--- src/rtl/audio_dac_writer.sv ---
// Codec transmit path: buffers mono samples in a small FIFO and issues one
// codec write per sample, left-justified to 24 bits on both channels.
module audio_dac_writer #(
  parameter int DEPTH        = 8,
  parameter int SAMPLE_WIDTH = 16
) (
  input  logic                    clk,
  input  logic                    rst,
  input  logic [SAMPLE_WIDTH-1:0] inSample,
  input  logic                    inValid,
  output logic                    inReady,
  input  logic                    mute,
  input  logic                    writeReady,
  output logic                    write,
  output logic [23:0]             writeDataLeft,
  output logic [23:0]             writeDataRight,
  output logic [7:0]              dropCount,
  output logic                    underrun,
  output logic [$clog2(DEPTH):0]  fillLevel
);

  localparam int AW = $clog2(DEPTH);
  localparam logic [AW:0] PTR_ONE = 1;

  typedef enum logic [1:0] {IDLE, ARM, ISSUE, COOLDOWN} state_t;

  state_t                  state_q, state_d;
  logic [AW:0]             wr_ptr_q, wr_ptr_d, rd_ptr_q, rd_ptr_d;
  logic [SAMPLE_WIDTH-1:0] mem_q [DEPTH];
  logic                    write_q, write_d;
  logic [23:0]             data_q, data_d;
  logic [7:0]              drop_q, drop_d;
  logic                    underrun_q, underrun_d;
  logic                    issued_q, issued_d;
  logic                    empty, full, push;

  assign empty = (wr_ptr_q == rd_ptr_q);
  assign full  = (wr_ptr_q[AW] != rd_ptr_q[AW]) &&
                 (wr_ptr_q[AW-1:0] == rd_ptr_q[AW-1:0]);
  assign push  = inValid && !full;

  always_comb begin
    state_d    = state_q;
    wr_ptr_d   = wr_ptr_q;
    rd_ptr_d   = rd_ptr_q;
    write_d    = 1'b0;
    data_d     = data_q;
    drop_d     = drop_q;
    underrun_d = underrun_q;
    issued_d   = issued_q;

    if (push) wr_ptr_d = wr_ptr_q + PTR_ONE;
    if (inValid && full && drop_q != 8'hFF) drop_d = drop_q + 8'd1;

    case (state_q)
      IDLE: begin
        if (!empty) state_d = ARM;
        else if (writeReady && issued_q) underrun_d = 1'b1;
      end
      // Data and strobe are registered on entry to ISSUE so they appear together.
      ARM: begin
        if (writeReady) begin
          state_d = ISSUE;
          write_d = 1'b1;
          data_d  = mute ? '0 : (24'(mem_q[rd_ptr_q[AW-1:0]]) << (24 - SAMPLE_WIDTH));
        end
      end
      ISSUE: begin
        rd_ptr_d = rd_ptr_q + PTR_ONE;
        issued_d = 1'b1;
        state_d  = COOLDOWN;
      end
      COOLDOWN: state_d = empty ? IDLE : ARM;
    endcase
  end

  always_ff @(posedge clk) begin
    if (rst) begin
      state_q    <= IDLE;
      wr_ptr_q   <= '0;
      rd_ptr_q   <= '0;
      write_q    <= 1'b0;
      data_q     <= '0;
      drop_q     <= '0;
      underrun_q <= 1'b0;
      issued_q   <= 1'b0;
    end else begin
      state_q    <= state_d;
      wr_ptr_q   <= wr_ptr_d;
      rd_ptr_q   <= rd_ptr_d;
      write_q    <= write_d;
      data_q     <= data_d;
      drop_q     <= drop_d;
      underrun_q <= underrun_d;
      issued_q   <= issued_d;
    end
  end

  always_ff @(posedge clk) begin
    if (push && !rst) mem_q[wr_ptr_q[AW-1:0]] <= inSample;
  end

  assign inReady        = !full;
  assign write          = write_q;
  assign writeDataLeft  = data_q;
  assign writeDataRight = data_q;
  assign dropCount      = drop_q;
  assign underrun       = underrun_q;
  assign fillLevel      = wr_ptr_q - rd_ptr_q;

endmodule

--- config.mk ---
export PLATFORM = ihp-sg13g2
export DESIGN_NAME = audio_dac_writer
export DESIGN_NICKNAME = d
export VERILOG_FILES = /design/src/rtl/audio_dac_writer.sv
export SDC_FILE = /design/constraint.sdc
export NUM_CORES = 1
export LEC_CHECK = 0
export BUFFER_PORTS_ARGS = -buffer_cell sg13g2_buf_2
export CORE_MARGIN = 25
export CORE_UTILIZATION = 43
export DETAILED_ROUTE_END_ITERATION = 10
export GPL_TIMING_DRIVEN = 0
export SETUP_SLACK_MARGIN = 0.4
export SLEW_MARGIN = 20
export SYNTH_ARGS = -nofsm -noshare
export SYNTH_HDL_FRONTEND = slang
export SYNTH_SLANG_ARGS = --single-unit
--- constraint.sdc ---
create_clock -name clk -period 1.69 [get_ports clk]
set_input_delay 0.338 -clock clk [delete_from_list [all_inputs] [get_ports clk]]
set_output_delay 0.338 -clock clk [all_outputs]
set_load 0.01 [all_outputs]
**Word-level counts from Yosys, hierarchy flattened**

Memories as Yosys holds them, arrays and structs flattened. A register that Yosys moved wholly into a read port is not among the register bits.
Cells that the tools add are included.
Widths: inputs -> output; s select.

- Bits in writable memories: 128
- Flip-flop bits (word level): 45
- Logic and storage cells: 46
- Output and inout bits: 63
- Memories kept: 1
- Input port bits: 21

Memories:

| name | words | width | rd ports | clocked after Yosys merged registers in | wr ports | RTL line | RTL |
|---|---|---|---|---|---|---|---|
| mem_q | 8 | 16 | 1 | 1 | 1 | 29 | `logic [SAMPLE_WIDTH-1:0] mem_q [DEPTH];` |

- Reductions and logical operators: 13
- Bitwise gates (word level): 1
- Equal/unequal tests: 9
- Add/sub/neg operators: 4
- Multiplexer cells: 10

Operators with widths:

| kind | count |
|---|---|
| $mux 24 | 1 |
| $add 4x1->4 const B | 2 |
| $add 8x1->8 const B | 1 |
| $ne 8x8->1 const B | 1 |
| $pmux 2 s4 | 1 |
| $logic_and 1x1->1 | 6 |
| $mux 3 | 2 |
| $eq 2x2->1 const B | 2 |
| $eq 4x4->1 | 1 |
| $mux 1 | 4 |
| $mux 2 | 2 |
| $ne 2x2->1 const B | 2 |
| $reduce_and 2->1 | 2 |
| $sub 4x4->4 | 1 |
| $eq 3x3->1 | 1 |
| $reduce_and 3->1 | 1 |
| $eq 2x1->1 const B | 1 |
| $logic_not 1->1 | 2 |
| $logic_not 2->1 | 1 |
| $reduce_or 2->1 | 1 |
| $ne 1x1->1 | 1 |
| $not 1->1 | 1 |

**Longest topological paths before layout**

Gate-level depths: netlist of the first run.

- Depth in word-level cells: 7
- Gate-level depth with buffers: 9
- Gate-level depth less buffers: 6

**Least setup slack after synthesis of the first run**

Ideal clock, no wire load.

- Kind: reg2reg
- From: reg rd_ptr_q[1]
- To: mem mem_q[3][10]
- Required time: 1,568 ps
- Slack: 401 ps
- Stages on the path, launching flop included: 10
- Arrival: 1,167 ps
- Library setup time: 122 ps
- Clock period less this slack: 1,289 ps
- Buffers on the path: 4
- Path through: dfrbpq_1 -> buf_8 -> xnor2_1 -> and4_1 -> buf_8 -> nor3_2 -> nand2_1 -> buf_4 -> buf_4 -> mux2_1

- Cells in the longest elaborated chain, start to end: 7

RTL lines:

| what | RTL line | RTL |
|---|---|---|
| start, declared | 28 | `logic [AW:0] wr_ptr_q, wr_ptr_d, rd_ptr_q, rd_ptr_d;` |
| start signal, assigned | 90 | `rd_ptr_q <= rd_ptr_d;` |
| $eq 3x3->1 | 39 | `(wr_ptr_q[AW-1:0] == rd_ptr_q[AW-1:0]);` |
| $logic_and 1x1->1 | 38 | `assign full = (wr_ptr_q[AW] != rd_ptr_q[AW]) &&` |
| $logic_not 1->1 | 40 | `assign push = inValid && !full;` |
| $logic_and 1x1->1 | 40 |  |
| $logic_and 1x1->1 | 100 | `if (push && !rst) mem_q[wr_ptr_q[AW-1:0]] <= inSample;` |
| $mux 1 | 100 |  |
| $mux 1 (not written as such) | 100 |  |
| end, declared | 29 |  |

No other way between the ends.

**Worst setup path in the final report of the first run**

- From: reg wr_ptr_q[0]
- To: out fillLevel[3]

- Cells in the longest elaborated chain, start to end: 1

RTL lines:

| what | RTL line | RTL |
|---|---|---|
| start, declared | 28 |  |
| start signal, assigned | 89 | `wr_ptr_q <= wr_ptr_d;` |
| $sub 4x4->4 | 109 | `assign fillLevel = wr_ptr_q - rd_ptr_q;` |
| end, declared | 19 | `output logic [$clog2(DEPTH):0] fillLevel` |

No other way between the ends.

==> flow_metrics.py, run 1 <==
metrics = {
    "synthesis": {
        "synth.most_common_cell": "dfrbpq_1",
        "ys_seq_area_frac": 0.583,
        "netlist_area_mm2": 0.0141,
        "synth_seq_cells": 168,
        "netlist-cell-type-count": 33,
        "synth_top_area_frac": 0.583,
        "synth_common_cells": "dfrbpq_1, mux2_1, buf_1",
        "synth-main-ff-cell": "dfrbpq_1",
        "syn_avg_cell_area_um2": 24.6,
        "yosysWarningCount": 1,
        "synthTopCellsByArea": "dfrbpq_1, mux2_1, mux4_1, buf_1, a22oi_1",
        "yosys.area.top_type": "dfrbpq_1",
        "synthCells": 575,
    },
    "global_route": {
        "overflow": 0,
        "grt_max_degree": 17,
        "grt_pass1_wl_mm": 43.3,
        "antenna_found_initial": 0,
        "grt_pass1_vias": 5635,
        "grtUsageTotal": 0.0717,
    },
    "sta": {
        "finalCriticalPeriod_ps": 1700,
        "hold_viol": 0,
        "max-slew-margin-rel": 0.895,
        "fin_crit_sh": 1.01,
        "maxSlewViolCount": 0,
        "max_freq_mhz": 587,
        "setup_viol": 1,
        "setup_ws_ps": -14.0,
        "finalSetupTns_ps": -14.0,
        "drv_fanout": 1,
        "worst_slew_pin_slew_ps": 262,
        "fin_skew_ps": 6.96,
        "grt_setup_unrepaired": "true",
    },
    "status": {
        "status": "finished, violations left",
        "violations": "fanout limit, setup timing",
    },
    "layout": {
        "final_cells": 951,
        "areaGrowthSynthToFinish_pct": 41.2,
        "fillers": 1474,
        "regArea_mm2": 0.00823,
        "nets": 966,
        "diodes": 0,
        "multi_input_area_mm2": 0.00502,
        "final_area_mm2": 0.0200,
        "final_util": 0.622,
        "layout-drive-gt1-share": 0.232,
    },
    "detailed_routing": {
        "dr_wl_metal4_um": 660,
        "drc": 0,
        "routedLengthmetal2_mm": 16.7,
        "dr.pass1.iters": 4,
        "final_antenna_net_count": 0,
        "post_drt_via_cell_ratio": 5.47,
        "routed_wl_mm": 30.2,
        "vias": 5198,
        "wl_per_cell_um": 31.8,
        "first_iter_violations": 238,
        "wl_metal3_mm": 12.9,
    },
    "floorplan": {
        "die-area_mm2": 0.0535,
        "fp-row-count": 47,
        "tap_cells": 0,
        "coreArea_mm2": 0.0321,
        "io_pins": 84,
        "start_util": 0.441,
        "die_w_um": 231,
        "fp.dieH_um": 231,
    },
    "pwr": {
        "vdd_drop_max_mv": 6.92,
        "power_density_mw_per_mm2": 581,
        "leakage_uw": 0.943,
    },
    "worst_setup_path": {
        "criticalPathCategory": "reg -> out",
        "end_kind": "output port",
        "cp-start-kind": "register",
        "crit_required_ps": 1350,
        "crit_arrival_ps": 1370,
        "reg2reg_from": "wr_ptr_q[0]",
        "crit_path_start": "wr_ptr_q[0]",
        "path_max_fanout": 3,
    },
    "placement": {
        "pre_cts_slack_ps": -455,
        "dpl.cell_count": 828,
        "placed_area_mm2": 0.0161,
        "io_buffers": 49,
        "place.gp.congestion": 0.529,
        "dp_hpwl_mm": 19.9,
    },
    "clock_tree": {
        "cts_tree": "done",
        "htreeDepth": 5,
        "cts_max_path_buffers": 3,
        "postCtsHoldBufs": 0,
        "path_clk_slew_ps": 30,
        "clk_latency_ps": 380,
        "cts_root_buf": "buf_8",
        "cts.sinks": 168,
        "numCtsBuffers": 49,
    },
    "hold_path": {
        "min-delay-path-class": "in -> reg",
        "worstHoldStart": "inValid",
    },
    "run": {
        "cap_violations": 0,
    },
}
metrics by stage:
step / total power (µW) / hold slack [ps]
6_report: 11600 / 180
3_5_place_dp: 7290 / 286
4_1_cts: 11500 / 157
5_1_grt: 11900 / 153
3_3_place_gp: 7220 / 276
2_1_floorplan: 7010 / 274
final timing paths:
kind / slack (ps) / to / depth (start not counted)
worst min register to register: 290 / underrun / 2
worst max-delay path: -10 / fillLevel[3] / 9
worst min-delay path: 180 / wr_ptr_q[1] / 3
worst max register to register: 20 / mem_q[1][14] / 15
cell usage in the layout, fill, tap and decap left out, drive strengths merged, types with 2 or more instances in the layout:
master,instances
nand2b,3
mux4,32
a21oi,8
nor2b,7
and2,2
nor3,9
nand4,8
nor2,18
nand2,10
inv,34
tielo,16
o21ai,19
a22oi,16
nand3,4
xor2,8
dfrbpq,168
nor4,4
and4,3
mux2,129
buf,271
tiehi,168
xnor2,10
state kept, by name (all words and copies together) (netlist names), named ones only:
signal,flops
dropCount,8
issued_q,1
mem_q,128
rd_ptr_q,4
state_q,2
underrun,1
wr_ptr_q,4
write,1
writeDataLeft,16
area by class of cell:
class	count	area share
Buffer	85	0.0587
Tie cell	184	0.0669
Multi-Input combinational cell	294	0.252
Sequential cell	168	0.413
Timing Repair Buffer	137	0.124
Inverter	26	0.00809
Clock inverter	8	0.00218
Clock buffer	49	0.0754
routing by layer:
metal,vias to the layer above,global-route usage,share of wire
Metal5,-,0,0
Metal3,83,0.112,0.43
Metal1,2734,-,-
Metal2,2381,0.182,0.55
Metal4,0,0.000321,0.022
logic make-up (layout without fill, tap and decap cells):
family | Yosys count | in the layout | synth area share
buf+inv | 111 | 305 | 0.0677
mux | 161 | 161 | 0.252
other cells | 2 | 184 | 0.00103
compound gates | 44 | 44 | 0.0305
simple gates | 71 | 71 | 0.0478
xor+xnor | 18 | 18 | 0.0185
flops | 168 | 168 | 0.583
power breakdown:
group	switching [µW]	internal (µW)
logic	443	665
clock network	1320	2820
registers	204	6130
total	1970	9620
what timing repair did:
action	in CTS	in global routing
endpoints found under the setup margin	160	161
cloned	0	0
setup buffers	42	24
gates resized for setup	139	65
pin swaps	18	10
critical path, stage by stage, from the launching register on:
cell and delay, ps:
dfrbpq_1 180, buf_8 80, buf_16 70, nand2b_1 90, o21ai_1 130, buf_2 130
nor2_1 50, nor2_2 70, xnor2_1 90, buf_2 100
Power figures use the tool's default switching activity.
==> run 2: changes to the inputs <==
==> constraint.sdc (replaced) <==
create_clock -name clk -period 1.7 [get_ports clk]
set_input_delay 0.34 -clock clk [delete_from_list [all_inputs] [get_ports clk]]
set_output_delay 0.34 -clock clk [all_outputs]
set_load 0.01 [all_outputs]
==> flow_metrics.py, run 2 (synthesized netlist as in run 1, its figures left out) <==
metrics = {
    "placement": {
        "place.gp.congestion": 0.529,
        "io_buffers": 49,
        "dp_hpwl_mm": 19.9,
        "dpl.cell_count": 828,
    },
    "status": {
        "violations": "fanout limit, setup timing",
        "status": "finished, violations left",
    },
    "floorplan": {
        "fp-row-count": 47,
        "fp.dieH_um": 231,
        "tap_cells": 0,
        "die_w_um": 231,
        "coreArea_mm2": 0.0321,
        "die-area_mm2": 0.0535,
        "io_pins": 84,
        "start_util": 0.441,
    },
    "clock_tree": {
        "cts_max_path_buffers": 3,
        "clk_latency_ps": 380,
        "cts_tree": "done",
        "postCtsHoldBufs": 0,
        "cts_root_buf": "buf_8",
        "htreeDepth": 5,
        "numCtsBuffers": 49,
        "path_clk_slew_ps": 30,
        "cts.sinks": 168,
    },
    "sta": {
        "max-slew-margin-rel": 0.887,
        "hold_viol": 0,
        "fin_crit_sh": 1.02,
        "maxSlewViolCount": 0,
        "finalCriticalPeriod_ps": 1740,
        "setup_ws_ps": -36.7,
        "grt_setup_unrepaired": "true",
        "worst_slew_pin_slew_ps": 284,
        "fin_skew_ps": 6.77,
        "setup_viol": 2,
        "drv_fanout": 1,
        "max_freq_mhz": 576,
    },
    "global_route": {
        "antenna_found_initial": 0,
        "grt_pass1_wl_mm": 43.4,
        "grt_pass1_vias": 5632,
        "grt_max_degree": 17,
        "overflow": 0,
        "grtUsageTotal": 0.0718,
    },
    "worst_setup_path": {
        "crit_arrival_ps": 1400,
        "end_kind": "output port",
        "cp-start-kind": "register",
        "criticalPathCategory": "reg -> out",
        "r2r_cells": 13,
        "path_max_fanout": 3,
        "crit_required_ps": 1360,
    },
    "layout": {
        "fillers": 1458,
        "nets": 967,
        "layout_commonest_cell": "tiehi",
        "largest_reg_flops": 128,
        "final_cells": 952,
        "diodes": 0,
        "layout-drive-gt1-share": 0.231,
        "final_cell_mix": "tiehi, dfrbpq_1, mux2_1",
        "regArea_mm2": 0.00823,
        "areaGrowthSynthToFinish_pct": 41.3,
        "multi_input_area_mm2": 0.00502,
        "final_util": 0.623,
    },
    "pwr": {
        "power_density_mw_per_mm2": 577,
        "vdd_drop_max_mv": 6.84,
        "p_sw_uw": 1960,
        "p_int_uw": 9560,
        "seqPwrFrac": 0.546,
        "fin_total_pwr_uw": 11500,
        "leakage_uw": 0.946,
        "p_comb_frac": 0.096,
        "switching_share": 0.170,
        "pwr-share-clk": 0.358,
    },
    "hold_path": {
        "holdPathStages": 3,
        "min-delay-path-class": "in -> reg",
    },
    "detailed_routing": {
        "post_drt_via_cell_ratio": 5.51,
        "first_iter_violations": 306,
        "final_antenna_net_count": 0,
        "dr.pass1.iters": 4,
        "vias": 5249,
        "wl_per_cell_um": 31.9,
        "routed_wl_mm": 30.4,
        "drc": 0,
    },
    "run": {
        "cap_violations": 0,
    },
}
run 2: path summary, 6_finish.rpt:
kind / start / to / slack [ps]
worst max-delay path: wr_ptr_q[0] / fillLevel[3] / -40
worst max register to register: wr_ptr_q[0] / mem_q[7][2] / -10
worst min-delay path: inValid / wr_ptr_q[1] / 190
worst min register to register: underrun / underrun / 280
run 2: what timing repair did:
item | CTS | global route
resized for setup | 137 | 66
setup buffers | 42 | 25
pin swaps | 18 | 11
gates cloned | 0 | 0
endpoints found under the setup margin | 160 | 161
run 2: worst max-delay path, stage by stage (launching register included):
cell,delay (ps)
dfrbpq_1,180
buf_8,80
buf_16,70
nand2b_1,100
o21ai_1,140
buf_2,140
nor2_1,60
nor2_2,70
xnor2_1,90
buf_2,100
run 2: per-layer routing:
layer / vias up / wire [µm] / part of all wire / GRT usage
Metal4: 2 / 568 / 0.019 / 0.000321
Metal1: 2738 / - / - / -
Metal5: - / 15 / 0.00049 / 0
Metal3: 93 / 13000 / 0.43 / 0.112
Metal2: 2416 / 16800 / 0.55 / 0.183
run 2: power groups by stage:
| stage | Sequential, µW | Clock [µW] | Combinational [µW] |
|---|---|---|---|
| global placement | 6300 | 0 | 884 |
| finish | 6290 | 4130 | 1110 |
| CTS | 6290 | 4160 | 1000 |
| global route | 6330 | 4330 | 1200 |
| floorplan | 6260 | 0 | 710 |
| detailed placement | 6330 | 0 | 916 |
run 2: through the flow:
step | setup TNS, ps | cell area [µm²] | setup WS, ps | hold slack, ps
2_1_floorplan | 0 | 15400 | 411 | 274
3_3_place_gp | -1100 | 15900 | -131 | 276
3_5_place_dp | -22630 | 16100 | -445 | 286
4_1_cts | 0 | 19100 | 23.5 | 159
5_1_grt | -1760 | 20000 | -121 | 155
6_report | -49.5 | 20000 | -36.7 | 186
run 2: cell type report:
type,count,share of cell area
Sequential cell,168,0.412
Multi-Input combinational cell,294,0.251
Timing Repair Buffer,138,0.126
Clock buffer,49,0.0753
Tie cell,184,0.0669
Buffer,85,0.0580
Inverter,26,0.00809
Clock inverter,8,0.00218
==> run 3: changes to the inputs <==
--- a/config.mk
+++ b/config.mk
@@ -10,6 +10,7 @@
 export CORE_UTILIZATION = 43
 export DETAILED_ROUTE_END_ITERATION = 10
 export GPL_TIMING_DRIVEN = 0
+export REMOVE_ABC_BUFFERS = 1
 export SETUP_SLACK_MARGIN = 0.4
 export SLEW_MARGIN = 20
 export SYNTH_ARGS = -nofsm -noshare
==> flow_metrics.py, run 3 (synthesized netlist as in run 1, its figures left out) <==
metrics = {
    "status": {
        "status": "finished, violations left",
        "violations": "fanout limit, setup timing",
    },
    "detailed_routing": {
        "drc": 0,
        "wl_per_cell_um": 33.0,
        "dr.pass1.iters": 4,
        "final_antenna_net_count": 0,
        "vias": 5144,
        "first_iter_violations": 279,
        "post_drt_via_cell_ratio": 5.62,
        "routed_wl_mm": 30.2,
    },
    "sta": {
        "fin_crit_sh": 1.03,
        "setup_viol": 1,
        "max-slew-margin-rel": 0.886,
        "hold_ws_ps": 209,
        "max_freq_mhz": 573,
        "maxSlewViolCount": 0,
        "fin_skew_ps": 15.0,
        "grt_setup_unrepaired": "true",
        "worst_slew_pin_slew_ps": 286,
        "hold_viol": 0,
        "finalCriticalPeriod_ps": 1750,
        "setup_ws_ps": -46.7,
        "drv_fanout": 1,
    },
    "clock_tree": {
        "cts_root_buf": "buf_8",
        "postCtsHoldBufs": 0,
        "cts_max_path_buffers": 3,
        "htreeDepth": 5,
        "cts_tree": "done",
        "clk_latency_ps": 380,
        "path_clk_slew_ps": 30,
        "cts.sinks": 168,
        "numCtsBuffers": 49,
    },
    "floorplan": {
        "io_pins": 84,
        "fp.dieH_um": 231,
        "die-area_mm2": 0.0535,
        "fp-row-count": 47,
        "start_util": 0.441,
        "die_w_um": 231,
        "coreArea_mm2": 0.0321,
        "tap_cells": 0,
    },
    "layout": {
        "final_area_mm2": 0.0192,
        "layout_commonest_cell": "tiehi",
        "nets": 930,
        "areaGrowthSynthToFinish_pct": 36.2,
        "final_cell_mix": "tiehi, dfrbpq_1, mux2_1",
        "largest_reg_flops": 128,
        "diodes": 0,
        "fillers": 1501,
        "layout-drive-gt1-share": 0.245,
        "final_cells": 915,
    },
    "worst_setup_path": {
        "cp-start-kind": "register",
        "path_max_fanout": 3,
        "r2r_cells": 16,
        "criticalPathCategory": "reg -> reg",
        "crit_arrival_ps": 2010,
        "end_kind": "register",
        "crit_required_ps": 1960,
    },
    "global_route": {
        "grtUsageTotal": 0.0713,
        "grt_pass1_vias": 5430,
        "antenna_found_initial": 0,
        "overflow": 0,
        "grt_pass1_wl_mm": 42.6,
        "grt_max_degree": 17,
    },
    "hold_path": {
        "min-delay-path-class": "in -> reg",
        "holdPathStages": 2,
    },
    "placement": {
        "io_buffers": 67,
        "dp_hpwl_mm": 19.9,
        "pre_cts_slack_ps": -659,
        "dpl.cell_count": 778,
        "placed_area_mm2": 0.0155,
        "place.gp.congestion": 0.504,
    },
    "pwr": {
        "power_density_mw_per_mm2": 594,
        "vdd_drop_max_mv": 7.55,
        "leakage_uw": 0.976,
    },
    "run": {
        "cap_violations": 0,
    },
}
-- run 3: repair_timing --
item / CTS / global route
setup endpoints to repair: 160 / 158
gates resized for setup: 120 / 68
setup buffers: 53 / 27
pin swaps: 16 / 14
-- run 3: metal layers --
| layer | track usage | routed length (µm) | vias to the layer above |
|---|---|---|---|
| Metal1 | - | - | 2659 |
| Metal2 | 0.174 | 16300 | 2394 |
| Metal3 | 0.115 | 12900 | 91 |
| Metal4 | 0.00273 | 1080 | 0 |
| Metal5 | 0 | 0 | - |
-- run 3: per-stage QoR --
step	utilization	TNS, ps	power, µW
final	0.600	-46.7	11400
after global routing	0.600	-597	11800
after CTS	0.570	0	11400
after detailed placement	0.484	-45570	7200
after global placement	0.476	-68400	7150
after floorplan	-	-4590	6920
-- run 3: critical path, stage by stage, from the launching register on --
cell and delay, ps:
dfrbpq_2 190, buf_8 70, buf_4 70, buf_8 70, xnor2_1 110, and4_2 140, nor3_2 110, buf_1 90
nand4_1 90, buf_2 130, buf_8 90, buf_8 70, buf_1 60, buf_1 70, buf_2 80, buf_8 80
mux2_1 130
-- run 3: power breakdown --
group | internal, µW | switching [µW]
Combinational | 604 | 403
Sequential | 6090 | 204
Clock | 2810 | 1320
Total | 9500 | 1930
-- run 3: cell type report --
cell class                 count  area (µm²)  area share
multi-input combinational    294        4970       0.258
timing repair buffer         186        2990       0.155
clock inverter                 8        43.5     0.00226
inverter                      26         156     0.00811
sequential                   168        8240       0.428
clock buffer                  49        1500      0.0782
tie                          184        1340      0.0694
-- run 3: final timing paths --
kind                     from           end  slack, ps
setup / recovery  wr_ptr_q[0]  mem_q[7][10]        -50
hold / removal    inSample[3]   mem_q[4][3]        210
setup reg to reg  wr_ptr_q[0]  mem_q[7][10]        -50
hold reg to reg      underrun      underrun        280
